$ cat src/rtl/serializer_multilane_if.sv
`default_nettype none
// ============================================================================
// Module  : serializer_multilane_if
// Brief   : Parallel-side handshake and serial outputs of the multilane serializer.
// Revision: 1.0
// ============================================================================
interface serializer_multilane_if #(
  parameter int LANES = 2,
  parameter int WIDTH = 8
);
  logic [LANES*WIDTH-1:0] data_in;
  logic [LANES-1:0]       valid_in;
  logic [LANES-1:0]       ready_out;
  logic [LANES-1:0]       data_out;
  logic                   word_strobe;
  logic                   active_out;

  modport master (
    output data_in, valid_in,
    input  ready_out, data_out, word_strobe, active_out
  );

  modport slave (
    input  data_in, valid_in,
    output ready_out, data_out, word_strobe, active_out
  );
endinterface
`default_nettype wire

$ cat src/rtl/serializer_multilane.sv
`default_nettype none
// ============================================================================
// Module  : serializer_multilane
// Brief   : LANES x WIDTH-bit parallel-to-serial transmitter, MSB first, shared
//           frame alignment, comma training after reset.
//           Optional macro SERIALIZER_PARITY_EN appends an even-parity bit.
// Revision: 1.0
// ============================================================================
module serializer_multilane #(
  parameter int               LANES       = 2,
  parameter int               WIDTH       = 8,
  parameter logic [WIDTH-1:0] IDLE_WORD   = WIDTH'(8'hBC),
  parameter int               TRAIN_WORDS = 4
) (
  input  wire logic             clk_8f,
  input  wire logic             reset,
  serializer_multilane_if.slave bus
);

`ifdef SERIALIZER_PARITY_EN
  localparam int FRAME = WIDTH + 1;
`else
  localparam int FRAME = WIDTH;
`endif
  localparam int               CNT_W        = $clog2(FRAME);
  localparam logic [CNT_W-1:0] C_CNT_LAST   = CNT_W'(FRAME - 1);
  localparam logic [7:0]       C_TRAIN_LAST = 8'(TRAIN_WORDS - 1);

  typedef enum logic [0:0] {
    S_TRAIN  = 1'b0,
    S_ACTIVE = 1'b1
  } state_t;

  state_t           r_state;
  state_t           w_state_next;
  logic [7:0]       r_train_cnt;
  logic [7:0]       w_train_cnt_next;
  logic [CNT_W-1:0] r_cnt;
  logic             r_strobe;
  logic             r_active;
  logic             w_load;
  logic [LANES-1:0] w_ready;
  logic [LANES-1:0] w_data_out;

  assign w_load  = (r_cnt == C_CNT_LAST);
  assign w_ready = {LANES{(r_state == S_ACTIVE) && w_load}};

  // Reset parks the counter on the last slot so the first free cycle loads.
  always_ff @(posedge clk_8f) begin
    if (reset) begin
      r_cnt    <= C_CNT_LAST;
      r_strobe <= 1'b0;
    end else begin
      r_cnt    <= w_load ? '0 : r_cnt + 1'b1;
      r_strobe <= w_load;
    end
  end

  always_ff @(posedge clk_8f) begin
    if (reset) begin
      r_state     <= S_TRAIN;
      r_train_cnt <= 8'd0;
      r_active    <= 1'b0;
    end else begin
      r_state     <= w_state_next;
      r_train_cnt <= w_train_cnt_next;
      r_active    <= (w_state_next == S_ACTIVE);
    end
  end

  always_comb begin
    w_state_next     = r_state;
    w_train_cnt_next = r_train_cnt;
    case (r_state)
      S_TRAIN: begin
        if (w_load) begin
          if (r_train_cnt == C_TRAIN_LAST) begin
            w_state_next = S_ACTIVE;
          end else begin
            w_train_cnt_next = r_train_cnt + 8'd1;
          end
        end
      end
      S_ACTIVE: w_state_next = S_ACTIVE;
      default:  w_state_next = S_TRAIN;
    endcase
  end

  for (genvar gi = 0; gi < LANES; gi++) begin : g_lane
    logic [WIDTH-1:0] w_word;
    logic [FRAME-1:0] w_frame;
    logic [FRAME-1:0] r_shift;
    logic             r_bit;

    assign w_word = (w_ready[gi] && bus.valid_in[gi]) ?
                    bus.data_in[gi*WIDTH +: WIDTH] : IDLE_WORD;
`ifdef SERIALIZER_PARITY_EN
    assign w_frame = {w_word, ^w_word};
`else
    assign w_frame = w_word;
`endif

    // The MSB leaves directly at the load edge; the rest follow from r_shift.
    always_ff @(posedge clk_8f) begin
      if (reset) begin
        r_shift <= '0;
        r_bit   <= 1'b0;
      end else if (w_load) begin
        r_bit   <= w_frame[FRAME-1];
        r_shift <= w_frame << 1;
      end else begin
        r_bit   <= r_shift[FRAME-1];
        r_shift <= r_shift << 1;
      end
    end

    assign w_data_out[gi] = r_bit;
  end

  assign bus.ready_out   = w_ready;
  assign bus.data_out    = w_data_out;
  assign bus.word_strobe = r_strobe;
  assign bus.active_out  = r_active;

endmodule
`default_nettype wire

$ cat src/flat_wrapper.sv
// flat-port wrapper written by rule: the top's interface ports become plain ports
module serializer_multilane_flat 
#(
  parameter int               LANES       = 2,
  parameter int               WIDTH       = 8,
  parameter logic [WIDTH-1:0] IDLE_WORD   = WIDTH'(8'hBC),
  parameter int               TRAIN_WORDS = 4
)
  (clk_8f, reset, bus_data_in, bus_valid_in, bus_ready_out, bus_data_out, bus_word_strobe, bus_active_out);
  serializer_multilane_if #(.LANES(LANES), .WIDTH(WIDTH)) bus_i ();
  input  wire logic clk_8f;
  input  wire logic reset;
  input wire logic [$bits(bus_i.data_in)-1:0] bus_data_in;
  input wire logic [$bits(bus_i.valid_in)-1:0] bus_valid_in;
  output wire logic [$bits(bus_i.ready_out)-1:0] bus_ready_out;
  output wire logic [$bits(bus_i.data_out)-1:0] bus_data_out;
  output wire logic [$bits(bus_i.word_strobe)-1:0] bus_word_strobe;
  output wire logic [$bits(bus_i.active_out)-1:0] bus_active_out;
  assign bus_i.data_in = bus_data_in;
  assign bus_i.valid_in = bus_valid_in;
  assign bus_ready_out = bus_i.ready_out;
  assign bus_data_out = bus_i.data_out;
  assign bus_word_strobe = bus_i.word_strobe;
  assign bus_active_out = bus_i.active_out;
  serializer_multilane #(.LANES(LANES), .WIDTH(WIDTH), .IDLE_WORD(IDLE_WORD), .TRAIN_WORDS(TRAIN_WORDS)) u_core (.clk_8f(clk_8f), .reset(reset), .bus(bus_i));
endmodule
$ cat config.mk
export PLATFORM = asap7
export DESIGN_NAME = serializer_multilane_flat
export DESIGN_NICKNAME = d
export VERILOG_FILES = /design/src/rtl/serializer_multilane_if.sv /design/src/rtl/serializer_multilane.sv /design/src/flat_wrapper.sv
export SDC_FILE = /design/constraint.sdc
export NUM_CORES = 1
export LEC_CHECK = 0
export BUFFER_PORTS_ARGS = -buffer_cell BUFx2_ASAP7_75t_R
export CAP_MARGIN = 20
export CORE_UTILIZATION = 40
export CORNER = BC
export DETAILED_ROUTE_END_ITERATION = 10
export MAX_ROUTING_LAYER = M5
export SLEW_MARGIN = 20
export SYNTH_ARGS = -nofsm -noshare
export SYNTH_HDL_FRONTEND = slang
export SYNTH_SLANG_ARGS = --single-unit
$ cat constraint.sdc
# times in ps, capacitances in fF
create_clock -name clk_8f -period 380 [get_ports clk_8f]
set_input_delay 57 -clock clk_8f [delete_from_list [all_inputs] [get_ports clk_8f]]
set_output_delay 57 -clock clk_8f [all_outputs]
set_load 2 [all_outputs]
# Word-level counts from Yosys, hierarchy flattened
# Cells that the tools add are included.
word_totals:
  output_inout_bits: 6
  in_bits: 20
  word_cells: 28
  regBits: 31
classes:
  muxes: 10
  n_reduce_logical: 4
  add_sub_neg: 2
  n_eq_ne: 2
  bitwise_logic: 2
ops:
  columns: ["operator", "n"]
  rows:
  - ["$mux W8", 4]
  - ["$add A8 B1 Y8 const B", 1]
  - ["$eq A8 B2 Y1 const B", 1]
  - ["$mux W1", 4]
  - ["$add A3 B1 Y3 const B", 1]
  - ["$eq A3 B3 Y1 const B", 1]
  - ["$logic_and A1 B1 Y1", 3]
  - ["$mux W3", 1]
  - ["$reduce_and A3 Y1", 1]
  - ["$not A1 Y1", 2]
  - ["$pmux W1 S2", 1]

# Longest topological paths before layout
# Gate-level depths: netlist of the first run.
depth:
  word_depth: 5
  mapped_depth: 5
  mapped_depth_nobuf: 4

# Least setup slack after synthesis of the first run
# OpenSTA, ideal clock, no wires.
synth_timing:
  path_type: "register -> output"
  startpoint: "register u_core.r_cnt[0]"
  endpoint: "output bus_ready_out[1]"
  path_buffers: 1
  path_stages_with_launch: 4
  arrival_ps: 121.9
  slack_ps: 201.1
  required_time_ps: 323.0
  cell_sequence: "DFFHQNx1 -> NOR3x1 -> AND2x2 -> BUFx2"
synth_via:
  elab_chain_cells: 2
synth_lines:
  columns: ["item", "line", "rtl"]
  rows:
  - ["start, declared", "serializer_multilane.sv:38", "logic [CNT_W-1:0] r_cnt;"]
  - ["start signal, assigned", "serializer_multilane.sv:54", "r_cnt <= w_load ? '0 : r_cnt + 1'b1;"]
  - ["$eq A3 B3 Y1", "serializer_multilane.sv:45", "assign w_load = (r_cnt == C_CNT_LAST);"]
  - ["$logic_and A1 B1 Y1", "serializer_multilane.sv:46", "assign w_ready = {LANES{(r_state == S_ACTIVE) && w_load}};"]
  - ["end, declared", "flat_wrapper.sv:15", "output wire logic [$bits(bus_i.ready_out)-1:0] bus_ready_out;"]
# No other way between the ends.

# Worst setup path in the final report of the first run
layout_timing:
  startpoint: "register u_core.r_cnt[0]"
  endpoint: "output bus_ready_out[0]"
# Same word-level chain as after synthesis.

==> results.tsv, run 1 <==
metric	value	unit
sw frac	0.235	
Gate Count Post-Synth	121	
Die W	8.54	µm
initial core utilization	0.425	
Seq/Total Area, Yosys	0.494	
Core Util, Final	0.512	
placed insts	185	
Fin Hold WS	29.8	ps
Post-DP HPWL	197	µm
Power, Total	0.264	mW
total number of yosys warnings	1	
largest net degree at the start of global routing	25	
Rows	23	
cell area after synthesis	17.1	µm²
Critical-path top delay cell	DFFHQNx1	
Detailed Routing Iterations Pass 1	3	
setup tns final	0	ps
Final #Nets	166	
Yosys top cell area share	0.494	
Skew-Pair Late Insertion Delay	36	ps
syn_nets	141	
mean number of vias per cell	5.72	
max-cap violations	0	
Die H	8.54	µm
Hold Crit Class	input pin to flop	
M3 wire len	115	µm
beginning of the worst hold path	bus_data_in[8]	
fmax	4.38	GHz
final wirelength	270	µm
Worst slew margin	0.621	
Netlist cell types	24	
Final Setup Violations	0	
gr ovfl total	0	
area of the multi-input gates	7.51	µm²
clk_skew	3.50	ps
run status	finished clean	
routed wl M4	25	µm
core area	40.2	µm²
share of cells above drive strength 1	0.415	
worst hold path depth	2	
Top Ports	26	
CTS tree	built	
Avg WL per Cell	1.40	µm
min Tclk post-route	228	ps
WS Path Type	flop to primary output	
part of the power in the clock network	0.362	
hold_buf cts	0	
Psw	0.0619	mW
drt drc	0	
first-pass GRT wire length	453	µm
total number of vias	1103	
final non-filler cell total	193	
Worst R2R Path Depth	4	
clock root buffer	BUFx2	
vias in the first global route	1075	
Worst R2R Setup Slack	158	ps
Period Utilization, post-route	0.601	
gp weighted congestion	0.541	
fill cell count	216	
Final Hold Fails	0	
top post-synthesis cells by area	DFFHQNx1, NAND2x1, OA211x2	
Worst-Margin Slew	121	ps
count of input and output buffers	25	
Leakage	12.0	nW
crit path max fanout	10	
crit end category	primary output	
max layer used	M5	
Ant. Diodes	0	
Arrival @ worst endpoint	171	ps
CP max stage delay	53	ps
Max Root-Sink Buffers	2	
clock sink count	29	
Gates resized, CTS repair	0	
synthesis-stage register bit count	29	
area grow syn2layout	20.4	%
ANT nets after route	0	
Register Area	8.46	µm²
Worst-path clk slew	21	ps
Num CTS Buffers	5	
capturing point of the worst reg2reg path	u_core.r_train_cnt[4]$_SDFFE_PP0P_	
crit path cell chain	NOR3x1 > AND2x2 > BUFx2	
Die ar.	72.9	µm²
PwrDens	12800	nW/µm²
Slew Limit Fails	0	
gr usage total	0.0664	
Int Power	0.202	mW
sequential power share	0.500	
H-tree Lvls	2	
VDD IR-drop max	3.34	mV
syn avg cell area	0.141	µm²
Reg-to-Reg Start	u_core.r_cnt[1]$_SDFF_PP1_	
logic gate share of total power	0.139	
Iter 0 DRT Violations	23	
postcts setup bufs	0	
cell taking the most area after synthesis	DFFHQNx1	
RSZ-0062 raised after global routing	false	
Worst Setup Start Kind	flop	
M2 Wirelength	110	µm
Hold Crit Endpoint	u_core.g_lane[1].r_shift[1]$_SDFF_PP0_	
CP required	323	ps
## state kept, by name, summed over array words and instances, names as in the netlist
| signal | flops |
|---|---|
| u_core.g_lane.r_bit | 2 |
| u_core.bus.word_strobe | 1 |
| u_core.r_cnt | 3 |
| u_core.bus.active_out | 1 |
| u_core.g_lane.r_shift | 14 |
| u_core.r_train_cnt | 8 |
## final cells by class
cell class | count | share of cell area
Sequential cell | 29 | 0.410
Multi-Input combinational cell | 72 | 0.364
Timing Repair Buffer | 25 | 0.0885
Tap cell | 46 | 0.0651
Clock buffer | 8 | 0.0439
Inverter | 13 | 0.0276
## worst max-delay path by stage
stage	start	endpoint	slack, ps	depth (start not counted)
2_1_floorplan	u_core.r_cnt[0]$_SDFF_PP1_	bus_ready_out[1]	201	3
3_3_place_gp	u_core.r_cnt[1]$_SDFF_PP1_	u_core.r_train_cnt[4]$_SDFFE_PP0P_	161	4
3_5_place_dp	u_core.r_cnt[1]$_SDFF_PP1_	u_core.r_train_cnt[4]$_SDFFE_PP0P_	159	4
4_1_cts	u_core.r_cnt[0]$_SDFF_PP1_	bus_ready_out[1]	150	3
5_1_grt	u_core.r_cnt[0]$_SDFF_PP1_	bus_ready_out[1]	144	3
6_report	u_core.r_cnt[0]$_SDFF_PP1_	bus_ready_out[0]	152	3
## routing by layer
metal  vias up  GRT usage
M1         464          -
M2         572      0.107
M3          48     0.0874
M4          19     0.0272
M5           0     0.0322
M6           0          -
M7           -          -
## per-stage QoR
step | area (µm²) | worst slack, ps
floorplan | 17.1 | 201
global placement | 19.7 | 161
detailed placement | 19.7 | 159
CTS | 20.6 | 150
global route | 20.6 | 144
finish | 20.6 | 152
## power groups by stage
stage | clock [mW] | combinational (mW) | sequential [mW]
after global placement | 0 | 0.0362 | 0.136
after detailed placement | 0 | 0.0366 | 0.136
after global routing | 0.101 | 0.0382 | 0.132
final | 0.0955 | 0.0366 | 0.132
after floorplan | 0 | 0.0304 | 0.136
after CTS | 0.0970 | 0.0367 | 0.132
## Yosys cell counts
cell and count:
AND2x2 6, OAI21x1 4, OR2x2 4, XNOR2x2 1
OA21x2 2, AND4x1 4, XOR2x2 1, AND3x1 3
NOR3x1 1, DFFHQNx1 29, BUFx6f 1, OA211x2 12
OR4x1 3, AOI211x1 2, AO32x1 4, OR3x2 1
BUFx2 6, AO21x1 2, NOR2x1 1, AND2x4 1
NAND2x1 17, INVx1 13, OR5x1 1, OR3x1 2
## worst max-delay path, delay by kind of cell, from the launching register on
family | cells | cell delay [ps]
flops | 1 | 53
simple gates | 2 | 59
buf+inv | 1 | 20
## kinds of logic (layout without fill, tap and decap cells)
family | after synthesis | after routing | synth area share
xor gates and xnor gates | 2 | 2 | 0.0187
AOI/OAI and AO/OA | 26 | 26 | 0.179
and+or+nand+nor | 44 | 44 | 0.241
buffers and inverters | 20 | 46 | 0.0673
DFF | 29 | 29 | 0.494
## layout by cell type (no fill, tap or decap)
master	netlist	routed
OA21x2	2	2
AND3x1	3	3
DFFHQNx1	29	29
OA211x2	12	12
XOR2x2	1	1
AOI211x1	2	2
OR2x2	4	4
OR5x1	1	1
NAND2x1	17	17
INVx1	13	13
XNOR2x2	1	1
BUFx12	0	2
BUFx2	6	31
OR3x1	2	2
OR4x1	3	3
NOR3x1	1	1
AND4x1	4	4
OR3x2	1	1
NOR2x1	1	1
AND2x2	6	6
AND2x4	1	1
OAI21x1	4	4
AO32x1	4	4
AO21x1	2	2
(Power assumes the default switching activity.)
==> inputs of run 2 (changes only) <==
- ABC_AREA: default -> 1
- clock period: 380 -> 210 ps (I/O delays scaled with it)
==> run 2 against run 1 <==
- non-clock buffer count rose by 6
- combinational power increased by 120%
- final area increased by 19%
- largest cell class is now multi-input combinational cells
- clock power increased by 150%
- wire length up 13%
- sequential power rose by 83%
- critical path depth is the same
- core utilization rose by 0.50 points
- highest routed layer unchanged
- count of clock-buffer cells in the layout did not move
- largest power group unchanged
- worst hold slack lost 27 ps
- first-iteration DRC count is 87% lower
- sequential cell count unchanged
==> results.tsv, run 2 <==
metric	value	unit	change
initial core utilization	0.422		-0.00320
asr flop ratio synth	0		unchanged
cell area after synthesis	20.0	µm²	+17%
commonest non-fill, non-tap cell in the layout	BUFx2		
VDD IR-drop max	4.49	mV	+35%
Period Utilization, post-route	0.946		
synth cell count leaders	DFFHQNx1, INVx1, AOI221x1, NAND2x1, OAI21x1		
Hold Crit Class	input pin to flop		
max-cap violations	0		unchanged
CP max stage delay	48	ps	-5 ps
Final Hold Fails	0		unchanged
share of cells above drive strength 1	0.355		-0.0603
WS Path Type	flop to primary output		
Top reg by flops	u_core.g_lane.r_shift		
Max Root-Sink Buffers	2		unchanged
syn_nets	160		+13%
crit path max fanout	9		-1
gr ovfl total	0		unchanged
Main synth FF type	DFFHQNx1		
total number of yosys warnings	1		unchanged
clk_skew	3.14	ps	-0.362 ps
run status	finished clean		
first-pass GRT wire length	530	µm	+17%
Post-DP Area	23.1	µm²	+17%
CTS tree	built		
Power, Total	0.558	mW	+110%
Slew Limit Fails	0		unchanged
mean number of vias per cell	5.42		-5.2%
max reg flops	14		unchanged
Netlist cell types	26		+8.3%
Die H	9.07	µm	+6.2%
Top Registers	u_core.g_lane.r_shift: 14 flops, u_core.r_train_cnt: 8 flops, u_core.r_cnt: 3 flops		
postcts setup bufs	0		unchanged
syn avg cell area	0.143	µm²	+1.0%
top post-synthesis cells by area	DFFHQNx1, AOI221x1, INVx1		
Num CTS Buffers	5		unchanged
routed wl M4	23	µm	-8.0%
Gate Count Post-Synth	140		+16%
Int Power	0.422	mW	+110%
core area	47.4	µm²	+18%
PwrDens	22800	nW/µm²	+78%
largest net degree at the start of global routing	21		-16%
synthesis-stage register bit count	29		unchanged
crit end category	primary output		
Critical-path top delay cell	DFFHQNx1		
setup tns final	0	ps	unchanged
min Tclk post-route	199	ps	
Top Ports	26		unchanged
Core Util, Final	0.517		+0.00497
Worst Setup Start Kind	flop		
Die W	9.07	µm	+6.2%
Iter 0 DRT Violations	3		-87%
count of input and output buffers	25		unchanged
Arrival @ worst endpoint	167	ps	-4 ps
final wirelength	304	µm	+13%
sequential power share	0.431		-0.069
clock sink count	29		unchanged
Post-DP HPWL	238	µm	+21%
H-tree Lvls	2		unchanged
sw frac	0.243		+0.00863
gp weighted congestion	0.566		+4.6%
Fin Hold WS	2.93	ps	-26.9 ps
total number of vias	1203		+9.1%
M2 Wirelength	127	µm	+15%
part of the power in the clock network	0.427		+0.065
RSZ-0062 raised after global routing	false		
Worst slew margin	0.819		+0.198
top-count cell post-synth	DFFHQNx1		
cell taking the most area after synthesis	DFFHQNx1		
Die ar.	82.3	µm²	+13%
Worst-path clk slew	23	ps	+2 ps
Yosys top cell area share	0.423		-0.0713
vias in the first global route	1251		+16%
logic gate share of total power	0.142		+0.003
ANT nets after route	0		unchanged
area grow syn2layout	22.4	%	
Skew-Pair Late Insertion Delay	37	ps	about the same
most frequent cells in the layout	BUFx2, DFFHQNx1, INVx1		
Detailed Routing Iterations Pass 1	2		-1
Avg WL per Cell	1.37	µm	-2.1%
Final Setup Violations	0		unchanged
gr usage total	0.0691		+0.00269
Psw	0.136	mW	+120%
Rows	25		+8.7%
CP required	179	ps	-145 ps
Seq/Total Area, Yosys	0.423		-0.0713
Leakage	13.7	nW	+15%
clock root buffer	BUFx2		
Final #Nets	191		+15%
Final Instance Area	24.5	µm²	+19%
drt drc	0		unchanged
Ant. Diodes	0		unchanged
M3 wire len	129	µm	+12%
fmax	5.03	GHz	
Worst-Margin Slew	57.9	ps	-63.5 ps
crit path cell chain	OR3x2 > NOR2x2 > BUFx2		
## run 2: repair_timing
action	4_1_cts	5_1_grt
hold buffers	0	1
setup endpoints to repair	2	0
endpoints found under the hold margin	0	1
resized for setup	1	0
## run 2: cell type report
| class | count | area, µm² |
|---|---|---|
| fillers | 252 | 22.9 |
| clock buffers | 8 | 1.27 |
| multi-input cells | 78 | 9.77 |
| inverters | 26 | 1.21 |
| flip-flops and latches | 29 | 8.46 |
| well taps | 50 | 1.46 |
| repair buffers | 31 | 2.33 |
## run 2: per-stage QoR
stage               setup WS [ps]  std cells
floorplan                    38.5        140
global placement             18.2        213
detailed placement           15.8        213
CTS                          10.9        221
global route                 6.50        222
finish                       11.2        222
## run 2: routing by layer
layer | vias to the layer above | share of wire | global-route usage
M7 | - | 0 | -
M6 | 0 | 0 | -
M5 | 0 | 0.076 | 0.0281
M4 | 24 | 0.076 | 0.0264
M3 | 45 | 0.42 | 0.0922
M2 | 620 | 0.42 | 0.116
M1 | 514 | - | -
## run 2: worst paths after layout
kind | start | to | slack (ps) | cells after the start
max | u_core.r_cnt[0]$_SDFF_PP1_ | bus_ready_out[0] | 11 | 3
min | bus_data_in[8] | u_core.g_lane[1].r_shift[1]$_SDFF_PP0_ | 3 | 2
max reg2reg | u_core.r_cnt[0]$_SDFF_PP1_ | u_core.r_train_cnt[6]$_SDFFE_PP0P_ | 30 | 6
min reg2reg | u_core.g_lane[1].r_shift[7]$_SDFF_PP0_ | u_core.g_lane[1].r_bit$_SDFF_PP0_ | 36 | 1
## run 2: cell families (layout without fill, tap and decap cells)
kind of cell,count (synthesis),after routing,share of synthesized area
xor gates and xnor gates,6,6,0.0488
and+or+nand+nor,38,38,0.202
AOI/OAI and AO/OA,34,34,0.237
buffers and inverters,33,65,0.0897
DFF,29,29,0.423
## run 2: power groups by stage
| stage | Clock (mW) | Sequential, mW | Combinational, mW |
|---|---|---|---|
| 4_1_cts | 0.241 | 0.241 | 0.0799 |
| 3_3_place_gp | 0 | 0.249 | 0.0786 |
| 3_5_place_dp | 0 | 0.249 | 0.0794 |
| 2_1_floorplan | 0 | 0.248 | 0.0670 |
| 6_report | 0.238 | 0.241 | 0.0792 |
| 5_1_grt | 0.247 | 0.241 | 0.0834 |
## run 2: worst max-delay path: cells and delay by family (launching register included)
| family | cells | cell delay [ps] |
|---|---|---|
| DFF | 1 | 48 |
| buffers and inverters | 1 | 19 |
| and+or+nand+nor | 2 | 60 |
==> inputs of run 3 (changes only) <==
- clock period: 210 -> 238 ps (I/O delays scaled with it)
==> run 3 against run 2 <==
- sequential power is 12% lower
- non-clock buffer count fell by 4
- worst setup slack improved by 17 ps
- worst hold slack improved by 4.7 ps
- largest cell class unchanged
- sequential share of layout area up 0.50 points
- highest routed layer unchanged
- sequential cell count is the same
- final area fell by 1.4%
- clock skew increased by 0.31 ps
==> results.tsv, run 3 (synthesized netlist as in run 2, its figures left out) <==
metric	value	unit	change
clock root buffer	BUFx2		
share of cells above drive strength 1	0.333		-0.0213
Top Registers	u_core.g_lane.r_shift: 14 flops, u_core.r_train_cnt: 8 flops, u_core.r_cnt: 3 flops		
CP required	202	ps	+24 ps
M3 wire len	146	µm	+13%
Die ar.	82.3	µm²	unchanged
capturing point of the worst reg2reg path	u_core.r_train_cnt[0]$_SDFFE_PP0P_		
largest net degree at the start of global routing	21		unchanged
M2 Wirelength	131	µm	+3.1%
Worst Setup Start Kind	flop		
Worst R2R Path Depth	6		unchanged
gr ovfl total	0		unchanged
crit path max fanout	8		-1
final non-filler cell total	218		-1.8%
Num CTS Buffers	5		unchanged
Gates resized, CTS repair	0		-1
crit end category	primary output		
final wirelength	319	µm	+4.9%
Leakage	13.2	nW	-3.6%
Register Area	8.46	µm²	unchanged
Arrival @ worst endpoint	174	ps	+7 ps
Final #Nets	187		-2.1%
VDD IR-drop max	5.21	mV	+16%
Final Setup Violations	0		unchanged
area grow syn2layout	20.7	%	
Top Ports	26		unchanged
Power, Total	0.490	mW	-12%
max reg flops	14		unchanged
Reg-to-Reg Start	u_core.r_cnt[0]$_SDFF_PP1_		
Int Power	0.372	mW	-12%
vias in the first global route	1168		-6.6%
mean number of vias per cell	5.36		-1.1%
Avg WL per Cell	1.46	µm	+6.9%
global routing's busiest layer	M2		
count of input and output buffers	25		unchanged
Worst R2R Setup Slack	49	ps	+18 ps
postcts setup bufs	0		unchanged
gp weighted congestion	0.531		-6.2%
Skew-Pair Late Insertion Delay	37	ps	about the same
grt M3 use	0.0962		+0.00399
logic gate share of total power	0.140		-0.002
final setup margin	28.3	ps	+17.0 ps
M2 Track Usage GR	0.112		-0.00383
min Tclk post-route	210	ps	
Rows	25		unchanged
Period Utilization, post-route	0.881		
gr usage total	0.0671		-0.00203
Worst-Margin Slew	66.6	ps	+8.69 ps
routed wl M4	24	µm	+4.3%
Post-DP HPWL	247	µm	+4.0%
worst hold path depth	2		unchanged
part of the power in the clock network	0.426		about the same
Iter 0 DRT Violations	11		+8
Die H	9.07	µm	unchanged
Max Root-Sink Buffers	2		unchanged
max-cap violations	0		unchanged
Worst slew margin	0.792		-0.0272
ANT nets after route	0		unchanged
initial core utilization	0.422		unchanged
clock sink count	29		unchanged
Top reg by flops	u_core.g_lane.r_shift		
core area	47.4	µm²	unchanged
Slew Limit Fails	0		unchanged
WS Path Type	flop to primary output		
setup tns final	0	ps	unchanged
total number of vias	1168		-2.9%
run status	finished clean		
Final Hold Fails	0		unchanged
clk_skew	3.45	ps	+0.315 ps
CTS tree	built		
Die W	9.07	µm	unchanged
sequential power share	0.434		+0.003
most frequent cells in the layout	BUFx2, DFFHQNx1, INVx1		
sw frac	0.241		-0.00172
RSZ-0062 raised after global routing	false		
dpl ws	48.4	ps	+32.7 ps
PwrDens	20300	nW/µm²	-11%
Hold Crit Class	input pin to flop		
area of the multi-input gates	9.75	µm²	-0.15%
Detailed Routing Iterations Pass 1	3		+1
H-tree Lvls	2		unchanged
commonest non-fill, non-tap cell in the layout	BUFx2		
crit path from	u_core.r_cnt[0]$_SDFF_PP1_		
Ant. Diodes	0		unchanged
fill cell count	256		+1.6%
GRT M4 Usage	0.0259		-0.000517
Core Util, Final	0.510		-0.00738
Worst-path clk slew	21	ps	-2 ps
CP endpoint	bus_ready_out[0]		
placed insts	210		-1.4%
Psw	0.118	mW	-13%
first-pass GRT wire length	514	µm	-3.0%
fmax	4.77	GHz	
drt drc	0		unchanged
hold_buf cts	0		unchanged
==> run 3: final cells by class <==
type                            count  area share
Tap cell                           50      0.0604
Sequential cell                    29       0.350
Timing Repair Buffer               27      0.0827
Clock buffer                        8      0.0525
Multi-Input combinational cell     78       0.404
Inverter                           26      0.0501
==> run 3: per-layer routing <==
metal / part of all wire / up-vias
M1: - / 506
M2: 0.41 / 596
M3: 0.46 / 48
M4: 0.075 / 18
M5: 0.053 / 0
M6: 0 / 0
M7: 0 / -
==> run 3: worst min-delay path by stage <==
stage	slack (ps)	startpoint	to
final	8	bus_data_in[0]	u_core.g_lane[0].r_shift[1]$_SDFF_PP0_
after CTS	7	bus_data_in[0]	u_core.g_lane[0].r_shift[1]$_SDFF_PP0_
after global placement	38	u_core.g_lane[1].r_shift[2]$_SDFF_PP0_	u_core.g_lane[1].r_shift[3]$_SDFF_PP0_
after floorplan	33	reset	u_core.bus.word_strobe$_SDFF_PP0_
after detailed placement	38	u_core.g_lane[0].r_shift[4]$_SDFF_PP0_	u_core.g_lane[0].r_shift[5]$_SDFF_PP0_
after global routing	6	bus_data_in[0]	u_core.g_lane[0].r_shift[1]$_SDFF_PP0_
==> run 3: worst max-delay path, cell delays in order, from the launching register on <==
cell and delay (ps):
DFFHQNx1 48, OR3x1 48, NOR2x2 21, BUFx2 20
==> run 3: through the flow <==
stage          hold slack [ps]  cell area, µm²
2_1_floorplan             33.3            20.0
3_3_place_gp              38.0            22.9
3_5_place_dp              38.3            22.9
4_1_cts                   7.41            24.1
5_1_grt                   6.08            24.1
6_report                  7.59            24.1
==> run 3: power groups by stage <==
stage | logic (mW) | clock network, mW | registers, mW
after floorplan | 0.0591 | 0 | 0.219
after global placement | 0.0687 | 0 | 0.220
after detailed placement | 0.0691 | 0 | 0.220
after CTS | 0.0693 | 0.210 | 0.213
after global routing | 0.0724 | 0.216 | 0.213
final | 0.0688 | 0.209 | 0.213
